===== src/rtl/alt_mem_ddrx_lpddr2_cmd_decoder.sv =====
// LPDDR2 AFI command/address decoder: turns the afi_cke/afi_cs_n/afi_addr stream back into commands,
//   tracks per-chip power state and per-bank open state, and flags protocol violations.
// Latency: inputs sampled at posedge N, every output registered and visible in cycle N+1.
// Backpressure: none; one command per clock, dec_valid/err_valid are single-cycle pulses.
//
// Ports:
//   ctl_clk, ctl_reset_n             clock, asynchronous active-low reset
//   afi_cke, afi_cs_n, afi_addr      AFI command bus (upper slice used when CFG_DWIDTH_RATIO=4)
//   dec_valid, dec_cmd, dec_chip     decoded command strobe, opcode, targeted chips
//   dec_bank/row/col/ap/ma/op        decoded fields (zero where the command has no such field)
//   pwr_state                        2 bits per chip: 0 ACTIVE, 1 PD, 2 SREF, 3 DPD
//   bank_open                        8 bits per chip, one per bank
//   err_valid, err_code, err_count   protocol violation pulse, last code, saturating count
module alt_mem_ddrx_lpddr2_cmd_decoder #(
  parameter int CFG_MEM_IF_CHIP       = 1,
  parameter int CFG_MEM_IF_ADDR_WIDTH = 20,
  parameter int CFG_DWIDTH_RATIO      = 2
) (
  input  logic                                                ctl_clk,
  input  logic                                                ctl_reset_n,
  input  logic [CFG_MEM_IF_CHIP*(CFG_DWIDTH_RATIO/2)-1:0]       afi_cke,
  input  logic [CFG_MEM_IF_CHIP*(CFG_DWIDTH_RATIO/2)-1:0]       afi_cs_n,
  input  logic [CFG_MEM_IF_ADDR_WIDTH*(CFG_DWIDTH_RATIO/2)-1:0] afi_addr,
  output logic                                                dec_valid,
  output logic [3:0]                                          dec_cmd,
  output logic [CFG_MEM_IF_CHIP-1:0]                          dec_chip,
  output logic [2:0]                                          dec_bank,
  output logic [14:0]                                         dec_row,
  output logic [11:0]                                         dec_col,
  output logic                                                dec_ap,
  output logic [7:0]                                          dec_ma,
  output logic [7:0]                                          dec_op,
  output logic [2*CFG_MEM_IF_CHIP-1:0]                        pwr_state,
  output logic [8*CFG_MEM_IF_CHIP-1:0]                        bank_open,
  output logic                                                err_valid,
  output logic [2:0]                                          err_code,
  output logic [15:0]                                         err_count
);

  localparam int CH = CFG_MEM_IF_CHIP;
  localparam int PH = CFG_DWIDTH_RATIO / 2;
  localparam int AW = CFG_MEM_IF_ADDR_WIDTH;

  localparam logic [3:0] CMD_ACT   = 4'd0;
  localparam logic [3:0] CMD_WR    = 4'd1;
  localparam logic [3:0] CMD_RD    = 4'd2;
  localparam logic [3:0] CMD_PRE   = 4'd3;
  localparam logic [3:0] CMD_PREA  = 4'd4;
  localparam logic [3:0] CMD_REFAB = 4'd5;
  localparam logic [3:0] CMD_REFPB = 4'd6;
  localparam logic [3:0] CMD_MRW   = 4'd7;
  localparam logic [3:0] CMD_MRR   = 4'd8;
  localparam logic [3:0] CMD_BST   = 4'd9;
  localparam logic [3:0] CMD_SREF  = 4'd10;
  localparam logic [3:0] CMD_PD    = 4'd11;
  localparam logic [3:0] CMD_DPD   = 4'd12;
  localparam logic [3:0] CMD_EXIT  = 4'd13;

  localparam logic [2:0] ERR_NONE      = 3'd0;
  localparam logic [2:0] ERR_ILLEGAL   = 3'd1;
  localparam logic [2:0] ERR_ACT_OPEN  = 3'd2;
  localparam logic [2:0] ERR_RW_CLOSED = 3'd3;
  localparam logic [2:0] ERR_BANK_OPEN = 3'd4;
  localparam logic [2:0] ERR_CKE_CODE  = 3'd5;

  // All chips share one CKE, so every chip is always in the same power state.
  typedef enum logic [1:0] {
    PWR_ACTIVE = 2'd0,
    PWR_PD     = 2'd1,
    PWR_SREF   = 2'd2,
    PWR_DPD    = 2'd3
  } pwr_e;

  // ---------------- slice select and field extraction ----------------
  logic [CH-1:0] w_cke_slice;
  logic [CH-1:0] w_cs_n;
  logic          w_cke;
  logic [19:0]   w_a;
  logic [CH-1:0] w_sel;
  logic          w_any_sel;
  logic          w_unused;

  // The last phase of the AFI word is the command slot (upper half at half rate).
  assign w_cke_slice = afi_cke[(PH-1)*CH +: CH];
  assign w_cke       = w_cke_slice[0];
  assign w_cs_n      = afi_cs_n[(PH-1)*CH +: CH];
  assign w_a         = afi_addr[(PH-1)*AW +: 20];
  assign w_sel       = ~w_cs_n;
  assign w_any_sel   = |w_sel;
  assign w_unused    = ^{afi_cke, afi_cs_n, afi_addr};

  logic [2:0]  w_f_bank;
  logic [14:0] w_f_row;
  logic [11:0] w_f_col;
  logic [7:0]  w_f_ma;
  logic [7:0]  w_f_op;
  logic [7:0]  w_bank_mask;

  assign w_f_bank    = w_a[9:7];
  assign w_f_row     = {w_a[19:18], w_a[6:4], w_a[3:2], w_a[17:10]};
  assign w_f_col     = {w_a[19:11], w_a[6:5], 1'b0};
  assign w_f_ma      = {w_a[19:18], w_a[9:4]};
  assign w_f_op      = w_a[17:10];
  assign w_bank_mask = 8'b1 << w_f_bank;

  // ---------------- state registers ----------------
  logic                r_cke_prev;
  pwr_e                r_pwr;
  logic [8*CH-1:0]     r_bank_open;
  logic                r_dec_valid;
  logic [3:0]          r_dec_cmd;
  logic [CH-1:0]       r_dec_chip;
  logic [2:0]          r_dec_bank;
  logic [14:0]         r_dec_row;
  logic [11:0]         r_dec_col;
  logic                r_dec_ap;
  logic [7:0]          r_dec_ma;
  logic [7:0]          r_dec_op;
  logic                r_err_valid;
  logic [2:0]          r_err_code;
  logic [15:0]         r_err_count;

  // ---------------- bank table lookups (OR across selected chips) ----------------
  logic w_sel_hit;       // addressed bank open in some selected chip
  logic w_sel_miss;      // addressed bank closed in some selected chip
  logic w_sel_open_any;  // any bank open in some selected chip
  logic w_all_open_any;  // any bank open anywhere

  always_comb begin
    w_sel_hit      = 1'b0;
    w_sel_miss     = 1'b0;
    w_sel_open_any = 1'b0;
    w_all_open_any = |r_bank_open;
    for (int c = 0; c < CH; c++) begin
      if (w_sel[c]) begin
        if (|(r_bank_open[c*8 +: 8] & w_bank_mask)) w_sel_hit  = 1'b1;
        else                                        w_sel_miss = 1'b1;
        if (|r_bank_open[c*8 +: 8]) w_sel_open_any = 1'b1;
      end
    end
  end

  // ---------------- decode / next-state ----------------
  pwr_e            w_pwr_nxt;
  logic [8*CH-1:0] w_bank_nxt;
  logic            w_vld;
  logic [3:0]      w_cmd;
  logic [CH-1:0]   w_chip;
  logic [2:0]      w_bank;
  logic [14:0]     w_row;
  logic [11:0]     w_col;
  logic            w_ap;
  logic [7:0]      w_ma;
  logic [7:0]      w_op;
  logic [2:0]      w_err_code;

  always_comb begin
    w_pwr_nxt  = r_pwr;
    w_bank_nxt = r_bank_open;
    w_vld      = 1'b0;
    w_cmd      = CMD_ACT;
    w_chip     = w_sel;
    w_bank     = 3'd0;
    w_row      = 15'd0;
    w_col      = 12'd0;
    w_ap       = 1'b0;
    w_ma       = 8'd0;
    w_op       = 8'd0;
    w_err_code = ERR_NONE;

    if (r_cke_prev && w_cke) begin
      if (w_any_sel) begin
        if (w_a[1:0] == 2'b10) begin
          w_vld  = 1'b1;
          w_cmd  = CMD_ACT;
          w_bank = w_f_bank;
          w_row  = w_f_row;
          if (w_sel_hit) w_err_code = ERR_ACT_OPEN;
          for (int c = 0; c < CH; c++)
            if (w_sel[c]) w_bank_nxt[c*8 +: 8] = w_bank_nxt[c*8 +: 8] | w_bank_mask;
        end else begin
          case (w_a[3:0])
            4'b0001, 4'b0101: begin
              w_vld  = 1'b1;
              w_cmd  = w_a[2] ? CMD_RD : CMD_WR;
              w_bank = w_f_bank;
              w_col  = w_f_col;
              w_ap   = w_a[10];
              if (w_sel_miss) w_err_code = ERR_RW_CLOSED;
              // Auto-precharge closes the bank as soon as the command is seen.
              if (w_a[10])
                for (int c = 0; c < CH; c++)
                  if (w_sel[c]) w_bank_nxt[c*8 +: 8] = w_bank_nxt[c*8 +: 8] & ~w_bank_mask;
            end
            4'b1011: begin
              w_vld = 1'b1;
              if (w_a[4]) begin
                w_cmd = CMD_PREA;
                for (int c = 0; c < CH; c++)
                  if (w_sel[c]) w_bank_nxt[c*8 +: 8] = 8'd0;
              end else begin
                w_cmd  = CMD_PRE;
                w_bank = w_f_bank;
                for (int c = 0; c < CH; c++)
                  if (w_sel[c]) w_bank_nxt[c*8 +: 8] = w_bank_nxt[c*8 +: 8] & ~w_bank_mask;
              end
            end
            4'b1100: begin
              w_vld = 1'b1;
              w_cmd = CMD_REFAB;
              if (w_sel_open_any) w_err_code = ERR_BANK_OPEN;
            end
            4'b0100: begin
              w_vld = 1'b1;
              w_cmd = CMD_REFPB;
            end
            4'b0011: begin
              w_vld = 1'b1;
              w_cmd = CMD_BST;
            end
            4'b0000: begin
              w_vld = 1'b1;
              w_cmd = CMD_MRW;
              w_ma  = w_f_ma;
              w_op  = w_f_op;
            end
            4'b1000: begin
              w_vld = 1'b1;
              w_cmd = CMD_MRR;
              w_ma  = w_f_ma;
            end
            4'b1001, 4'b1101: begin
              // Illegal opcodes are reported but never strobed.
              w_err_code = ERR_ILLEGAL;
            end
            default: begin
              // 0111/1111 are NOPs.
            end
          endcase
        end
      end
    end else if (r_cke_prev && !w_cke) begin
      // CKE fall: the whole device enters a low-power state.
      w_vld = 1'b1;
      if (!w_any_sel) begin
        w_cmd     = CMD_PD;
        w_pwr_nxt = PWR_PD;
      end else if (w_a[3:0] == 4'b0100) begin
        w_cmd     = CMD_SREF;
        w_pwr_nxt = PWR_SREF;
        if (w_all_open_any) w_err_code = ERR_BANK_OPEN;
      end else if (w_a[3:0] == 4'b0011) begin
        w_cmd      = CMD_DPD;
        w_pwr_nxt  = PWR_DPD;
        w_bank_nxt = '0;
        if (w_all_open_any) w_err_code = ERR_BANK_OPEN;
      end else begin
        w_cmd      = CMD_PD;
        w_pwr_nxt  = PWR_PD;
        w_err_code = ERR_CKE_CODE;
      end
    end else if (!r_cke_prev && w_cke) begin
      // CKE rise: every chip exits, CS is not looked at this cycle.
      w_vld     = 1'b1;
      w_cmd     = CMD_EXIT;
      w_chip    = '1;
      w_pwr_nxt = PWR_ACTIVE;
    end
  end

  // ---------------- registers ----------------
  always_ff @(posedge ctl_clk or negedge ctl_reset_n) begin
    if (!ctl_reset_n) begin
      r_cke_prev  <= 1'b1;
      r_pwr       <= PWR_ACTIVE;
      r_bank_open <= '0;
      r_dec_valid <= 1'b0;
      r_dec_cmd   <= 4'd0;
      r_dec_chip  <= '0;
      r_dec_bank  <= 3'd0;
      r_dec_row   <= 15'd0;
      r_dec_col   <= 12'd0;
      r_dec_ap    <= 1'b0;
      r_dec_ma    <= 8'd0;
      r_dec_op    <= 8'd0;
      r_err_valid <= 1'b0;
      r_err_code  <= ERR_NONE;
      r_err_count <= 16'd0;
    end else begin
      r_cke_prev  <= w_cke;
      r_pwr       <= w_pwr_nxt;
      r_bank_open <= w_bank_nxt;
      r_dec_valid <= w_vld;
      if (w_vld) begin
        r_dec_cmd  <= w_cmd;
        r_dec_chip <= w_chip;
        r_dec_bank <= w_bank;
        r_dec_row  <= w_row;
        r_dec_col  <= w_col;
        r_dec_ap   <= w_ap;
        r_dec_ma   <= w_ma;
        r_dec_op   <= w_op;
      end
      r_err_valid <= (w_err_code != ERR_NONE);
      if (w_err_code != ERR_NONE) begin
        r_err_code <= w_err_code;
        if (r_err_count != 16'hFFFF) r_err_count <= r_err_count + 16'd1;
      end
    end
  end

  logic [1:0] w_pwr_bits;
  assign w_pwr_bits = r_pwr;

  assign dec_valid = r_dec_valid;
  assign dec_cmd   = r_dec_cmd;
  assign dec_chip  = r_dec_chip;
  assign dec_bank  = r_dec_bank;
  assign dec_row   = r_dec_row;
  assign dec_col   = r_dec_col;
  assign dec_ap    = r_dec_ap;
  assign dec_ma    = r_dec_ma;
  assign dec_op    = r_dec_op;
  assign pwr_state = {CH{w_pwr_bits}};
  assign bank_open = r_bank_open;
  assign err_valid = r_err_valid;
  assign err_code  = r_err_code;
  assign err_count = r_err_count;

endmodule


===== config.mk =====
export PLATFORM = ihp-sg13g2
export DESIGN_NAME = alt_mem_ddrx_lpddr2_cmd_decoder
export DESIGN_NICKNAME = d
export VERILOG_FILES = /design/src/rtl/alt_mem_ddrx_lpddr2_cmd_decoder.sv
export SDC_FILE = /design/constraint.sdc
export NUM_CORES = 1
export LEC_CHECK = 0
export ABC_AREA = 1
export BUFFER_PORTS_ARGS = -buffer_cell sg13g2_buf_2
export CORE_ASPECT_RATIO = 1.5
export CORE_MARGIN = 20
export CORE_UTILIZATION = 49
export DETAILED_ROUTE_END_ITERATION = 6
export HOLD_SLACK_MARGIN = 0.08
export MAX_ROUTING_LAYER = Metal4
export PLACE_DENSITY_LB_ADDON = 0.3
export SYNTH_ARGS = -nofsm -noshare
export SYNTH_HDL_FRONTEND = slang
export SYNTH_SLANG_ARGS = --single-unit

===== constraint.sdc =====
create_clock -name ctl_clk -period 1.5 [get_ports ctl_clk]
set_input_delay 0.3 -clock ctl_clk [delete_from_list [all_inputs] [get_ports ctl_clk]]
set_output_delay 0.3 -clock ctl_clk [all_outputs]
set_load 0.05 [all_outputs]

===== ihp-sg13g2_excerpts/config.mk =====
# Some lines of ihp-sg13g2/config.mk
# The design's config.mk overrides what is set with ?=.
export DONT_USE_CELLS += \
sg13g2_lgcp_1 \
sg13g2_sighold \
sg13g2_slgcp_1 \
sg13g2_dfrbp_2
export CORE_MARGIN ?= 17.5
export PLACE_DENSITY ?= 0.65
export MIN_ROUTING_LAYER    ?= Metal2
export MAX_ROUTING_LAYER    ?= Metal5

===== ihp-sg13g2_excerpts/tech.lef =====
# Some lines of ihp-sg13g2/lef/sg13g2_tech.lef
LAYER Metal1
  TYPE ROUTING ;
  DIRECTION HORIZONTAL ;
  PITCH 0.42 ;
  WIDTH 0.16 ;
END Metal1
LAYER Metal2
  TYPE ROUTING ;
  DIRECTION VERTICAL ;
  PITCH 0.48 ;
  WIDTH 0.20 ;
END Metal2
LAYER Metal3
  TYPE ROUTING ;
  DIRECTION HORIZONTAL ;
  PITCH 0.42 ;
  WIDTH 0.20 ;
END Metal3
LAYER Metal4
  TYPE ROUTING ;
  DIRECTION VERTICAL ;
  PITCH 0.48 ;
  WIDTH 0.20 ;
END Metal4
LAYER Metal5
  TYPE ROUTING ;
  DIRECTION HORIZONTAL ;
  PITCH 0.42 ;
  WIDTH 0.20 ;
END Metal5
# Some lines of ihp-sg13g2/lef/sg13g2_stdcell.lef
SITE CoreSite
  CLASS CORE ;
  SIZE 0.48 BY 3.78 ;
END CoreSite

===== ihp-sg13g2_excerpts/setRC.tcl =====
# Some lines of ihp-sg13g2/setRC.tcl
# Resistance in kohm and capacitance in pF, per um of wire. Final timing uses extracted values instead.
set_layer_rc -layer Metal2 -resistance 2.53519E-03 -capacitance 1.69121E-04
set_layer_rc -layer Metal3 -resistance 1.54329E-03 -capacitance 1.82832E-04
set_layer_rc -layer Metal4 -resistance 6.31424E-04 -capacitance 1.66454E-04
set_layer_rc -layer Metal5 -resistance 6.84051E-04 -capacitance 8.57431E-05
set_wire_rc -signal -resistance 2.07259E-03 -capacitance 1.73072E-04
set_wire_rc -clock -resistance 2.48603E-03 -capacitance 1.44812E-04

===== ihp-sg13g2_excerpts/cells.lib =====
/* Parts of the Liberty data used for synthesis and timing (excerpt, values as in the source).
   Cells: for some kinds of gate, the type with the most instances after synthesis of the first run.
   It also covers part of the worst setup path after synthesis of the first run. Some of that path's
   arcs have their delay table, in full. Everything else is left out. */
/* ihp-sg13g2/lib/sg13g2_stdcell_typ_1p20V_25C.lib */
library (sg13g2_stdcell_typ_1p20V_25C) {
  delay_model : table_lookup;
  capacitive_load_unit (1,pf);
  leakage_power_unit : "1pW";
  time_unit : "1ns";
  voltage_unit : "1V";
  nom_temperature : 25;
  nom_voltage : 1.2;
  operating_conditions (sg13g2_stdcell_typ_1p20V_25C) {
    process : 1;
    temperature : 25;
    voltage : 1.2;
  }
  lu_table_template (TIMING_DELAY_7x7ds1) {
    variable_1 : input_net_transition;
    variable_2 : total_output_net_capacitance;
  }
  cell (sg13g2_dfrbpq_1) {
    area : 48.9888;
    cell_leakage_power : 510.516;
    pin (Q) {
      direction : "output";
      function : "IQ";
      max_capacitance : 0.3;
    }
    pin (CLK) {
      direction : "input";
      capacitance : 0.00276968;
    }
    pin (D) {
      direction : "input";
      capacitance : 0.00141962;
    }
    pin (RESET_B) {
      direction : "input";
      capacitance : 0.00508666;
    }
    ff (IQ,IQN) {
      clear : "RESET_B'";
      clocked_on : "CLK";
      next_state : "D";
    }
  }
  cell (sg13g2_inv_1) {
    area : 5.4432;
    cell_leakage_power : 63.0032;
    pin (Y) {
      direction : "output";
      function : "!(A)";
      max_capacitance : 0.3;
    }
    pin (A) {
      direction : "input";
      capacitance : 0.00286745;
    }
  }
  cell (sg13g2_nand3_1) {
    area : 9.072;
    cell_leakage_power : 87.1848;
    pin (Y) {
      direction : "output";
      function : "!(A*B*C)";
      max_capacitance : 0.3;
    }
    pin (A) {
      direction : "input";
      capacitance : 0.00287977;
    }
    pin (B) {
      direction : "input";
      capacitance : 0.00300949;
    }
    pin (C) {
      direction : "input";
      capacitance : 0.00297917;
    }
  }
  cell (sg13g2_nand4_1) {
    area : 10.8864;
    pin (Y) {
      direction : "output";
      function : "!(A*B*C*D)";
      max_capacitance : 0.3;
      timing () {
        related_pin : "A";
        timing_sense : negative_unate;
        timing_type : combinational;
        cell_fall (TIMING_DELAY_7x7ds1) {
          index_1 ("0.0186, 0.0966, 0.174, 0.3294, 0.6408, 1.263, 2.5074");
          index_2 ("0.001, 0.0234, 0.039, 0.0648, 0.108, 0.18, 0.3");
          values ( \
            "0.0571422, 0.23621, 0.358715, 0.560983, 0.899797, 1.46363, 2.40448", \
            "0.0832838, 0.269501, 0.392465, 0.595222, 0.934148, 1.49842, 2.43911", \
            "0.101703, 0.302745, 0.426483, 0.629321, 0.968394, 1.53301, 2.47339", \
            "0.128065, 0.362824, 0.492718, 0.69756, 1.03638, 1.60097, 2.54196", \
            "0.166688, 0.458366, 0.607765, 0.829731, 1.17673, 1.74079, 2.68016", \
            "0.222943, 0.598115, 0.783269, 1.04512, 1.43144, 2.02012, 2.9652", \
            "0.306275, 0.798252, 1.03454, 1.36326, 1.83016, 2.50546, 3.51282" \
          );
        }
      }
    }
    pin (A) {
      direction : "input";
      capacitance : 0.00287103;
    }
    pin (B) {
      direction : "input";
      capacitance : 0.00301034;
    }
    pin (C) {
      direction : "input";
      capacitance : 0.00302907;
    }
    pin (D) {
      direction : "input";
      capacitance : 0.00299934;
    }
  }
  cell (sg13g2_nor3_2) {
    area : 16.3296;
    pin (Y) {
      direction : "output";
      function : "!(A+B+C)";
      max_capacitance : 0.6;
      timing () {
        related_pin : "C";
        timing_sense : negative_unate;
        timing_type : combinational;
        cell_rise (TIMING_DELAY_7x7ds1) {
          index_1 ("0.0186, 0.0966, 0.174, 0.3294, 0.6408, 1.263, 2.5074");
          index_2 ("0.001, 0.0468, 0.078, 0.1296, 0.216, 0.36, 0.6");
          values ( \
            "0.0462979, 0.253526, 0.390759, 0.617562, 0.997037, 1.62928, 2.68308", \
            "0.0695274, 0.282839, 0.420789, 0.648393, 1.02916, 1.66096, 2.71514", \
            "0.0837911, 0.313448, 0.451341, 0.678827, 1.05892, 1.69223, 2.74592", \
            "0.103388, 0.372808, 0.514885, 0.74282, 1.1224, 1.75539, 2.80949", \
            "0.131708, 0.469908, 0.631673, 0.872589, 1.25616, 1.88833, 2.94145", \
            "0.171893, 0.606864, 0.806901, 1.08925, 1.50625, 2.1514, 3.20189", \
            "0.229713, 0.794729, 1.05377, 1.40776, 1.91268, 2.63493, 3.73142" \
          );
        }
      }
    }
    pin (A) {
      direction : "input";
      capacitance : 0.00575969;
    }
    pin (B) {
      direction : "input";
      capacitance : 0.0057518;
    }
    pin (C) {
      direction : "input";
      capacitance : 0.00557185;
    }
  }
}

* The excerpt's cells in the synthesized netlist of the first run *
instances and area
  cell              number  area of all instances (um^2)
  dfrbpq_1          83      4066.1
  inv_1             77      419.1
  nand3_1           72      653.2
  nand4_1           4       43.5
  nor3_2            3       49.0
  other types (18)  238     2142.5
  total             477     7373.4

* Slew, load and delay along the worst setup path after synthesis of the first run *
Ideal clock, no wire load.

start of the path
  kind = register to register
  launch clock arrival = 0.0000 ns

arcs
  cell      pins    transitions  input transition (ns)  fanout  load (pF)  cell delay (ns)
  dfrbpq_1  CLK->Q  rise->rise   0.0000                 5       0.0675     0.3352
  nand2_2   A->Y    rise->fall   0.2799                 3       0.0136     0.1190
  nor3_2    C->Y    fall->rise   0.0926                 5       0.0170     0.1428
  nand4_1   A->Y    rise->fall   0.1490                 3       0.0136     0.2063
  nor3_2    C->Y    fall->rise   0.2104                 5       0.0170     0.1720
  nand3_1   A->Y    rise->fall   0.1644                 3       0.0127     0.1695
  nor3_2    C->Y    fall->rise   0.1585                 3       0.0094     0.1222
  nand3_1   A->Y    rise->fall   0.1138                 5       0.0166     0.1788
  nand2_2   A->Y    fall->rise   0.1864                 5       0.0204     0.0990
  buf_8     A->X    rise->rise   0.0804                 10      0.0568     0.1079
  nand2_2   A->Y    rise->fall   0.0437                 1       0.0028     0.0388
  nand2_1   A->Y    fall->rise   0.0520                 1       0.0014     0.0331

end of the path
  data arrival time = 1.7246 ns
  required time = 1.3811 ns
  slack = -0.3435 ns

==> reports/metrics.csv, run 1 <==
stage,metric,value,unit
global_routing,Overflow after GRT,0,
sta,final worst slack,1.55,ps
layout,nets@finish,708,
detailed_routing,Iter 0 DRT Violations,272,
pwr,Clock Power Share,0.358,
sta,max-fanout violation count,1,
clock_tree,Clock Latency Late Sink,300,ps
worst_setup_path,slowest cell on the critical path,dfrbpq_2,
pwr,VDD IR max,13100,µV
pwr,total power,6.53,mW
worst_setup_path,worst reg2reg setup slack,2,ps
clock_tree,CTS sink count,83,
layout,"non-filler cells, final",695,
yosys,sequential share of the synthesized area,0.551,
worst_setup_path,Worst EP arrival,1670,ps
die,tapcell count,0,
yosys,Synth cell types,23,
pwr,pwr dens,654,nW/µm²
global_routing,first-pass GRT wire length,26500,µm
clock_tree,Clock Root Buffer,buf_8,
sta,Slew @ Worst Pin,229,ps
worst_setup_path,instance count on the critical path,12,
yosys,Syn Inst Count,477,
worst_setup_path,Worst Setup EP,err_count[1]$_DFFE_PN0P_,
sta,final period utilization,0.999,
die,Die Wd,140,µm
yosys,#FFs+latches synth,83,
sta,highest clock rate,0.667,GHz
placed_design,Placer Congestion,0.678,
sta,Final Skew,8.96,ps
worst_setup_path,worst flop-to-flop path endpoint,err_count[1]$_DFFE_PN0P_,
die,cell row count,39,
detailed_routing,DRT Pass-1 Iters,4,
die,Initial Utilization,0.501,
worst_setup_path,worst setup path start,err_count[1]$_DFFE_PN0P_,
global_routing,vias in the first global route,4057,
worst_hold_path,Worst Hold Depth,2,
worst_setup_path,worst flop-to-flop path startpoint,err_count[1]$_DFFE_PN0P_,
status,failing checks,fanout limit,
die,die area,26700,µm²
clock_tree,TritonCTS Buffers,17,
job,number of max-cap violations,0,
layout,fillers,719,
sta,final setup vio count,0,
worst_setup_path,"CP delay by family, top",simple AND/OR/NAND/NOR gates,
die,core area,14700,µm²
detailed_routing,routed via count,4025,
worst_setup_path,WP buf/inv,3,
detailed_routing,final wirelength,16900,µm
clock_tree,htree depth,4,
layout,fraction of layout cells with a size suffix above 1,0.247,
global_routing,largest net degree at the start of global routing,17,
detailed_routing,vias per cell,5.79,
pwr,LEAKAGE,367,nW
global_routing,antenna violations before repair,0,
clock_tree,CTS tree,built,
worst_hold_path,hold crit path type,in -> reg,
worst_setup_path,cell chain of the critical path,nand2_2 > nor3_2 > nand4_1 > buf_2 > nor3_2 > nand3_1 > nor3_2 > nand3_1 > buf_2 > buf_8 > nand3_1 > nand2_1,
sta,Final min period,1500,ps
sta,Final Hold Vio Count,0,
clock_tree,"CTS clk-pin slew, worst paths",30,ps
sta,Slew headroom,0.909,
clock_tree,clock buffer depth,2,
worst_setup_path,Worst R2R Path Depth,12,
worst_setup_path,Critical Path RT,1680,ps
worst_setup_path,crit path kind,reg -> reg,
worst_setup_path,CP Launch Type,flop,
detailed_routing,Avg WL per Cell,24.3,µm
sta,Final Max Tran Viols,0,
yosys,Synth top area share,0.551,
detailed_routing,DRT antenna net count,0,
placed_design,port buffer count,105,
placed_design,Place WS,-102,ps
pwr,Sw Share,0.214,
die,number of I/O pins,107,
placed_design,DP Cell Count,659,
worst_setup_path,Worst setup EP type,flop,
yosys,"Avg Cell Area, Syn",15.5,µm²
detailed_routing,DR DRC count,0,
yosys,synth top area cells,"dfrbpq_1 55%, nand3_1 8.9%, o21ai_1 7.3%",
yosys,Syn. warnings,1,
pwr,switching power,1.40,mW
global_routing,Global Route Usage Sum,0.124,
layout,number of diodes,0,
yosys,Syn Nets,501,
worst_setup_path,CP max stage delay,190,ps
worst_setup_path,CP Max Fanout,8,
status,status,finished with violations,
pwr,sequential power share,0.499,
layout,area grow syn2layout,35.4,%
pwr,Comb power frac,0.143,
sta,RSZ-0062 raised after global routing,yes,
pwr,Pint,5.13,mW
die,Die Y,190,µm
yosys,Yosys top cell by area,dfrbpq_1,
yosys,post-synthesis cell area,7370,µm²
placed_design,Detailed Place HPWL,13400,µm
-- synthesized netlist by cell type --
master	n
dfrbpq_1	83
inv_1	77
nand3_1	72
nand2_1	63
o21ai_1	59
buf_1	18
nor3_1	17
a21o_1	13
nor2_1	13
nand2_2	12
a21oi_1	8
a22oi_1	8
nor2b_1	8
xnor2_1	6
nand2b_1	5
nand4_1	4
nor3_2	3
xor2_1	3
a221oi_1	1
buf_2	1
buf_8	1
nand3b_1	1
tielo	1
-- power by group through the flow --
stage / Clock, mW / Sequential, mW / Combinational, mW
floorplan: 0 / 3.56 / 0.268
global placement: 0 / 3.29 / 0.909
detailed placement: 0 / 3.29 / 0.926
CTS: 2.38 / 3.26 / 0.938
global route: 2.47 / 3.27 / 1.02
finish: 2.34 / 3.26 / 0.935
-- logic make-up after synthesis --
kind of cell / synth area share
xor+xnor: 0.0177
flops: 0.551
buf+inv: 0.0790
simple gates: 0.232
other cells: 0.000984
compound gates: 0.119
-- final cells by class --
cell class | instances | area [µm²] | area share
clock buffer | 17 | 749 | 0.0751
clock inverter | 13 | 70.8 | 0.00709
inverter | 77 | 419 | 0.0420
multi-input combinational | 296 | 2730 | 0.274
sequential | 83 | 4070 | 0.408
tie | 1 | 7.26 | 0.000727
timing repair buffer | 208 | 1930 | 0.193
-- worst register-to-register path, stage by stage, from the launching register on --
cell,delay (ps)
dfrbpq_2,190
nand2_2,60
nor3_2,110
nand4_1,100
buf_2,110
nor3_2,90
nand3_1,150
nor3_2,140
nand3_1,130
buf_2,130
buf_8,90
nand3_1,40
nand2_1,60
-- stage by stage --
| stage | TNS, ps | utilization | hold slack (ps) | cell area [µm²] |
|---|---|---|---|---|
| after floorplan | -3010 | - | 359 | 7380 |
| after global placement | -215 | 0.616 | 285 | 9070 |
| after detailed placement | -1350 | 0.616 | 287 | 9070 |
| after CTS | -0.201 | 0.674 | 133 | 9920 |
| after global routing | -905 | 0.678 | 139 | 9980 |
| final | 0 | 0.678 | 151 | 9980 |
-- sequential cells by signal, summed over array words and instances, names as in the netlist, 2 cells and up --
| name | flops |
|---|---|
| dec_bank | 3 |
| dec_op | 8 |
| dec_ma | 8 |
| dec_row | 15 |
| err_count | 16 |
| dec_col | 11 |
| dec_cmd | 4 |
| pwr_state | 2 |
| err_code | 3 |
| bank_open | 8 |
-- metal layers --
layer,track usage,up-vias,wire [µm]
Metal1,-,2059,-
Metal2,0.240,1848,9280
Metal3,0.129,118,7030
Metal4,0.00280,0,609
Metal5,-,-,0
-- layout by cell type (no fill, tap or decap) --
cell type / netlist / routed
buf_2: 1 / 118
inv_1: 77 / 90
dfrbpq_1: 83 / 79
buf_1: 18 / 74
nand3_1: 72 / 72
nand2_1: 63 / 63
o21ai_1: 59 / 59
buf_16: 0 / 16
nor3_1: 17 / 15
nor2_1: 13 / 13
a21o_1: 13 / 13
nand2_2: 12 / 12
buf_8: 1 / 11
nor2b_1: 8 / 8
a21oi_1: 8 / 8
a22oi_1: 8 / 8
xnor2_1: 6 / 6
buf_4: 0 / 6
nor3_2: 3 / 5
nand2b_1: 5 / 5
nand4_1: 4 / 4
dfrbpq_2: 0 / 4
xor2_1: 3 / 3
nand3b_1: 1 / 1
a221oi_1: 1 / 1
tielo: 1 / 1
-- repair_timing --
| action | 4_1_cts | 5_1_grt |
|---|---|---|
| endpoints found under the setup margin | 8 | 16 |
| setup buffers | 2 | 4 |
| gates resized for setup | 3 | 3 |
| hold endpoints to repair | 0 | 0 |
| pin swaps | 2 | 16 |
| hold buffers | 0 | 0 |
-- how the worst min path moves through the flow --
| stage | startpoint | slack, ps | endpoint |
|---|---|---|---|
| 6_report | afi_cke | 150 | r_cke_prev$_DFF_PN1_ |
| 5_1_grt | afi_cke | 140 | r_cke_prev$_DFF_PN1_ |
| 4_1_cts | afi_cke | 130 | r_cke_prev$_DFF_PN1_ |
| 3_5_place_dp | dec_cmd[2]$_DFFE_PN0P_ | 290 | dec_cmd[2]$_DFFE_PN0P_ |
| 3_3_place_gp | dec_cmd[2]$_DFFE_PN0P_ | 290 | dec_cmd[2]$_DFFE_PN0P_ |
| 2_1_floorplan | afi_cke | 360 | r_cke_prev$_DFF_PN1_ |
Power figures use the tool's default switching activity.
==> run 2, diff against run 1 <==
Settings changed: CORE_UTILIZATION 49 to 54.
Clock period 1.5 ns to 1.6 ns, I/O delays scaled along.
==> reports/metrics.csv, run 2 (same netlist as run 1, synthesis figures left out) <==
stage,metric,value,unit,change
worst_hold_path,hold crit path type,in -> reg,,unchanged
pwr,Comb power frac,0.140,,was 0.143
global_routing,largest net degree at the start of global routing,17,,unchanged
sta,Slew headroom,0.892,,was 0.909
pwr,sequential power share,0.504,,was 0.499
detailed_routing,DRT antenna net count,0,,unchanged
worst_setup_path,crit path kind,reg -> reg,,unchanged
clock_tree,clock buffer depth,2,,unchanged
sta,Final Skew,8.35,ps,was 8.96 ps
detailed_routing,vias per cell,5.87,,was 5.79
sta,final worst slack,26.1,ps,was 1.55 ps
layout,fillers,593,,was 719
pwr,switching power,1.32,mW,was 1.40 mW
sta,RSZ-0062 raised after global routing,yes,,unchanged
sta,Final Hold Vio Count,0,,unchanged
placed_design,Place WS,-83.3,ps,was -102 ps
pwr,VDD IR max,6150,µV,was 13100 µV
detailed_routing,DR DRC count,0,,unchanged
clock_tree,CTS tree,built,,unchanged
die,number of I/O pins,107,,unchanged
layout,Final Instance Area,9810,µm²,was 9980 µm²
placed_design,port buffer count,105,,unchanged
die,Initial Utilization,0.555,,was 0.501
pwr,Pint,4.80,mW,was 5.13 mW
die,tapcell count,0,,unchanged
worst_hold_path,Worst Hold Depth,2,,unchanged
sta,Final min period,1570,ps,was 1500 ps
detailed_routing,Avg WL per Cell,25.1,µm,was 24.3 µm
pwr,Sw Share,0.216,,was 0.214
clock_tree,"CTS clk-pin slew, worst paths",30,ps,about the same
worst_setup_path,Worst setup EP type,flop,,unchanged
status,failing checks,fanout limit,,unchanged
sta,final period utilization,0.984,,was 0.999
layout,"most common cell after layout, fill and taps aside",buf_2,,unchanged
detailed_routing,Iter 0 DRT Violations,233,,was 272
placed_design,Placer Congestion,0.643,,was 0.678
status,status,finished with violations,,unchanged
clock_tree,hold buffer count at CTS,0,,unchanged
placed_design,Placed Area,8840,µm²,was 9070 µm²
global_routing,first-pass GRT wire length,25700,µm,was 26500 µm
sta,highest clock rate,0.635,GHz,was 0.667 GHz
layout,nets@finish,696,,was 708
die,die area,24800,µm²,was 26700 µm²
sta,Slew @ Worst Pin,271,ps,was 229 ps
clock_tree,Clock Root Buffer,buf_8,,unchanged
sta,Fin Setup TNS,0,ps,unchanged
pwr,Clock Power Share,0.356,,was 0.358
layout,fraction of layout cells with a size suffix above 1,0.242,,was 0.247
worst_setup_path,Critical Path RT,1770,ps,was 1680 ps
placed_design,Detailed Place HPWL,13200,µm,was 13400 µm
job,number of max-cap violations,0,,unchanged
global_routing,Global Route Usage Sum,0.130,,was 0.124
worst_setup_path,Worst EP arrival,1750,ps,was 1670 ps
worst_setup_path,CP Max Fanout,4,,was 8
sta,final setup vio count,0,,unchanged
layout,fin util,0.738,,was 0.678
worst_setup_path,Worst R2R Path Depth,13,,was 12
layout,most frequent cells in the layout,"111 x buf_2, 90 x inv_1, 79 x dfrbpq_1",,"was 118 x buf_2, 90 x inv_1, 79 x dfrbpq_1"
pwr,total power,6.12,mW,was 6.53 mW
global_routing,vias in the first global route,3813,,was 4057
detailed_routing,routed via count,4011,,was 4025
die,cell row count,37,,was 39
sta,Final Max Tran Viols,0,,unchanged
clock_tree,TritonCTS Buffers,17,,unchanged
layout,area grow syn2layout,33.0,%,was 35.4%
global_routing,Overflow after GRT,0,,unchanged
clock_tree,htree depth,4,,unchanged
pwr,pwr dens,624,nW/µm²,was 654 nW/µm²
clock_tree,Clock Latency Late Sink,300,ps,about the same
die,Die Y,183,µm,was 190 µm
detailed_routing,final wirelength,17100,µm,was 16900 µm
global_routing,antenna violations before repair,0,,unchanged
sta,max-fanout violation count,1,,unchanged
worst_setup_path,CP Launch Type,flop,,unchanged
pwr,LEAKAGE,290,nW,was 367 nW
detailed_routing,DRT Pass-1 Iters,4,,unchanged
layout,max reg flops,16,,unchanged
clock_tree,CTS sink count,83,,unchanged
layout,number of diodes,0,,unchanged
die,core area,13300,µm²,was 14700 µm²
die,Die Wd,135,µm,was 140 µm
==> run 2: changes by cell type in the layout (fill, tap and decap cells not counted) <==
cell | previous run | this run
nor3_1 | 15 | 16
buf_1 | 74 | 77
buf_4 | 6 | 3
buf_8 | 11 | 6
nor3_2 | 5 | 4
nand2_1 | 63 | 54
buf_2 | 118 | 111
nand2_2 | 12 | 21
==> run 2: power groups by stage <==
stage                     Combinational, mW  Sequential (mW)  Clock [mW]
after global routing                  0.920             3.09        2.30
after global placement                0.780             3.11           0
after floorplan                       0.251             3.33           0
after CTS                             0.801             3.09        2.21
after detailed placement              0.793             3.11           0
final                                 0.854             3.08        2.18
==> run 2: final cells by class <==
type / instances / area, µm² / share of cell area
inverter: 77 / 419 / 0.0427
sequential: 83 / 4070 / 0.415
clock buffer: 17 / 749 / 0.0764
tie: 1 / 7.26 / 0.000740
timing repair buffer: 196 / 1730 / 0.176
multi-input combinational: 296 / 2760 / 0.281
clock inverter: 13 / 70.8 / 0.00722
==> run 2: critical path: stages (launching register included) <==
cell,delay [ps]
dfrbpq_2,200
nand2_2,70
nor3_2,110
nand4_1,150
nor3_2,130
nand3_1,160
nor3_2,150
buf_1,90
buf_1,70
buf_1,70
buf_1,70
buf_1,80
o21ai_1,60
nand2_1,50
==> run 2: final timing paths <==
check | start | end | slack (ps)
max in group asynchronous | ctl_reset_n | err_count[5]$_DFFE_PN0P_ | 860
hold / removal | afi_cke | r_cke_prev$_DFF_PN1_ | 170
hold reg to reg | dec_row[7]$_DFFE_PN0P_ | dec_row[7]$_DFFE_PN0P_ | 290
setup reg to reg | err_count[0]$_DFFE_PN0P_ | err_count[13]$_DFFE_PN0P_ | 30
min in group asynchronous | ctl_reset_n | err_count[7]$_DFFE_PN0P_ | 450
setup / recovery | err_count[0]$_DFFE_PN0P_ | err_count[13]$_DFFE_PN0P_ | 30
==> run 2: repair_timing <==
item,CTS,global route
endpoints found under the setup margin,14,15
setup buffers,1,13
resized for setup,0,12
pin swaps,0,5
==> run 2: stage by stage <==
stage / hold WS [ps] / std cells
global placement: 287 / 639
finish: 168 / 683
detailed placement: 288 / 639
CTS: 156 / 670
global route: 168 / 683
floorplan: 371 / 477
==> run 2: layer usage <==
metal,up-vias,wire [µm],GRT usage
Metal1,2045,-,-
Metal2,1801,9430,0.262
Metal3,165,6740,0.127
Metal4,0,967,0.000749
Metal5,-,0,-
==> run 3, diff against run 2 <==
Settings changed: ABC_AREA 1 to not set, CORE_UTILIZATION 54 to 55.
==> reports/metrics.csv, run 3 <==
stage,metric,value,unit,change
layout,area grow syn2layout,22.6,%,was 33.0%
layout,most frequent cells in the layout,"114 x buf_2, 83 x dfrbpq_1, 77 x inv_1",,"was 111 x buf_2, 90 x inv_1, 79 x dfrbpq_1"
clock_tree,Clock Root Buffer,buf_8,,unchanged
yosys,synth cell count leaders,"83 x dfrbpq_1, 64 x inv_1, 56 x a22oi_1",,"was 83 x dfrbpq_1, 77 x inv_1, 72 x nand3_1"
clock_tree,CTS tree,built,,unchanged
yosys,Synth cell types,35,,was 23
detailed_routing,final wirelength,17400,µm,was 17100 µm
sta,Final Max Tran Viols,0,,unchanged
worst_setup_path,Worst path most repeated cell,a21o_1,,was buf_1
detailed_routing,Avg WL per Cell,27.0,µm,was 25.1 µm
worst_setup_path,CP Launch Type,flop,,unchanged
pwr,total power,6.41,mW,was 6.12 mW
yosys,sequential share of the synthesized area,0.512,,was 0.551
yosys,#FFs+latches synth,83,,unchanged
detailed_routing,Max Used Layer,Metal4,,unchanged
detailed_routing,vias per cell,6.20,,was 5.87
worst_setup_path,Worst EP arrival,1550,ps,was 1750 ps
global_routing,Global Route Usage Sum,0.131,,was 0.130
clock_tree,Setup Buffers After CTS,0,,was 1
die,Initial Utilization,0.564,,was 0.555
global_routing,antenna violations before repair,0,,unchanged
yosys,Syn. warnings,1,,unchanged
yosys,Syn Nets,495,,was 501
worst_setup_path,Worst setup EP type,flop,,unchanged
die,cell row count,38,,was 37
worst_setup_path,CP Max Fanout,8,,was 4
die,tapcell count,0,,unchanged
yosys,post-synthesis cell area,7940,µm²,was 7370 µm²
detailed_routing,routed via count,4000,,was 4011
detailed_routing,DRT antenna net count,0,,unchanged
clock_tree,CTS sink count,83,,unchanged
clock_tree,clock buffer depth,2,,unchanged
worst_setup_path,"CP delay by family, top",compound AO/OA/AOI/OAI gates,,was simple AND/OR/NAND/NOR gates
global_routing,largest net degree at the start of global routing,17,,unchanged
sta,Slew @ Worst Pin,227,ps,was 271 ps
pwr,VDD IR max,6610,µV,was 6150 µV
die,Die Wd,138,µm,was 135 µm
layout,multi-input logic area,2920,µm²,was 2760 µm²
detailed_routing,Iter 0 DRT Violations,242,,was 233
detailed_routing,Metal4 wire length,657,µm,was 967 µm
global_routing,vias in the first global route,3984,,was 3813
placed_design,DP Cell Count,615,,was 639
layout,fillers,681,,was 593
clock_tree,htree depth,4,,unchanged
clock_tree,"CTS clk-pin slew, worst paths",30,ps,about the same
yosys,Syn Inst Count,471,,was 477
sta,Final min period,1380,ps,was 1570 ps
yosys,most frequent cell after synthesis,dfrbpq_1,,unchanged
worst_setup_path,worst flop-to-flop path startpoint,bank_open[2]$_DFFE_PN0P_,,was err_count[0]$_DFFE_PN0P_
detailed_routing,Metal2 Wirelength,9920,µm,was 9430 µm
die,Die Y,187,µm,was 183 µm
detailed_routing,DR DRC count,0,,unchanged
worst_setup_path,WP buf/inv,2,,was 5
worst_hold_path,hold crit path type,in -> reg,,unchanged
pwr,pwr dens,658,nW/µm²,was 624 nW/µm²
yosys,Yosys top cell by area,dfrbpq_1,,unchanged
worst_hold_path,hold wc startpoint,afi_addr[12],,was afi_cke
yosys,top_reg_cell synth,dfrbpq_1,,unchanged
worst_setup_path,crit path kind,reg -> reg,,unchanged
clock_tree,Clock Latency Late Sink,300,ps,about the same
worst_setup_path,Critical Path RT,1770,ps,about the same
sta,Slew headroom,0.910,,was 0.892
global_routing,first-pass GRT wire length,26800,µm,was 25700 µm
sta,max-fanout violation count,1,,unchanged
global_routing,Overflow after GRT,0,,unchanged
sta,highest clock rate,0.726,GHz,was 0.635 GHz
clock_tree,hold buffer count at CTS,0,,unchanged
detailed_routing,DR WL Metal3,6850,µm,was 6740 µm
sta,Final Hold Vio Count,0,,unchanged
sta,final period utilization,0.861,,was 0.984
layout,fraction of layout cells with a size suffix above 1,0.229,,was 0.242
layout,Storage cell area,4070,µm²,about the same
job,number of max-cap violations,0,,unchanged
layout,number of diodes,0,,unchanged
worst_setup_path,CP max stage delay,210,ps,was 200 ps
clock_tree,post-CTS sizing,0,,unchanged
worst_setup_path,slowest cell on the critical path,dfrbpq_1,,was dfrbpq_2
layout,nets@finish,658,,was 696
die,die area,25800,µm²,was 24800 µm²
status,failing checks,fanout limit,,unchanged
sta,RSZ-0062 raised after global routing,no,,was yes
layout,fin util,0.692,,was 0.738
sta,Final Skew,6.46,ps,was 8.35 ps
placed_design,port buffer count,105,,unchanged
clock_tree,TritonCTS Buffers,17,,unchanged
layout,"non-filler cells, final",645,,was 683
yosys,synth top area cells,"dfrbpq_1 51%, a22oi_1 7.7%, o21ai_1 4.6%",,"was dfrbpq_1 55%, nand3_1 8.9%, o21ai_1 7.3%"
sta,final setup vio count,0,,unchanged
placed_design,Placer Congestion,0.699,,was 0.643
pwr,LEAKAGE,336,nW,was 290 nW
layout,max reg flops,16,,unchanged
status,status,finished with violations,,unchanged
detailed_routing,DRT Pass-1 Iters,5,,was 4
worst_setup_path,cell chain of the critical path,mux2_1 > mux2_2 > a21o_1 > a221oi_1 > buf_4 > buf_2 > a21o_1 > o21ai_1,,was nand2_2 > nor3_2 > nand4_1 > nor3_2 > nand3_1 > nor3_2 > buf_1 > buf_1 > buf_1 > buf_1 > buf_1 > o21ai_1 > nand2_1
layout,"most common cell after layout, fill and taps aside",buf_2,,unchanged
worst_setup_path,worst setup path start,bank_open[2]$_DFFE_PN0P_,,was err_count[0]$_DFFE_PN0P_
yosys,"Avg Cell Area, Syn",16.9,µm²,was 15.5 µm²
yosys,Synth top area share,0.512,,was 0.551
die,core area,14100,µm²,was 13300 µm²
placed_design,Detailed Place HPWL,13700,µm,was 13200 µm
die,number of I/O pins,107,,unchanged
[run 3: cell types whose count changed in the layout (fill, tap and decap cells not counted), sizes merged, moves of 6 or more]
cell	before	now
nand3	72	14
nand2	75	25
a22oi	8	56
o21ai	59	40
a21oi	8	25
buf	213	200
inv	90	77
nor3	20	9
mux2	0	9
nor2	13	21
a21o	13	20
and2	0	7
nand4	4	11
or2	0	6
[run 3: cell type report]
| class | instances | area share |
|---|---|---|
| multi-input combinational | 284 | 0.300 |
| sequential | 83 | 0.418 |
| inverter | 64 | 0.0358 |
| timing repair buffer | 183 | 0.162 |
| tie | 1 | 0.000746 |
| clock buffer | 17 | 0.0770 |
| clock inverter | 13 | 0.00727 |
[run 3: report_power, final]
part / switching, mW / internal (mW)
Sequential: 0.154 / 3.07
Combinational: 0.668 / 0.328
Clock: 0.674 / 1.52
Total: 1.50 / 4.91
[run 3: logic make-up after synthesis]
logic type             count (synthesis)  share of synthesized area
AO/OA/AOI/OAI                        147                      0.196
AND/OR/NAND/NOR                      123                      0.141
buffers and inverters                103                      0.120
flip-flops                            83                      0.512
multiplexers                           9                     0.0208
XOR/XNOR                               5                    0.00914
other                                  1                   0.000914
[run 3: metal layers]
metal | GRT usage | vias to the layer above
Metal5 | - | -
Metal3 | 0.129 | 138
Metal4 | 0.000372 | 0
Metal1 | - | 2030
Metal2 | 0.265 | 1832
[run 3: worst reg2reg max path, stage delays in order, from the launching register on]
cell and delay (ps):
dfrbpq_1 210, mux2_1 130, mux2_2 150, a21o_1 110, a221oi_1 150, buf_4 170, buf_2 140, a21o_1 130
o21ai_1 60
[run 3: final timing paths]
kind                                             to  slack (ps)  cells after the start
setup / recovery           err_count[8]$_DFFE_PN0P_         220                      8
setup reg to reg           err_count[8]$_DFFE_PN0P_         220                      8
max in group asynchronous    dec_row[7]$_DFFE_PN0P_         800                      3
hold reg to reg              dec_row[5]$_DFFE_PN0P_         300                      2
hold / removal                dec_op[2]$_DFFE_PN0P_         220                      3
min in group asynchronous    dec_col[3]$_DFFE_PN0P_         410                      2
[run 3: metrics by stage]
stage,hold WS (ps),TNS [ps],area (µm²),worst slack (ps)
after global placement,286,0,8910,1.31
after detailed placement,290,-43.5,8910,-20.2
after floorplan,335,0,7940,147
final,217,0,9730,222
after CTS,201,0,9730,132
after global routing,191,0,9730,123
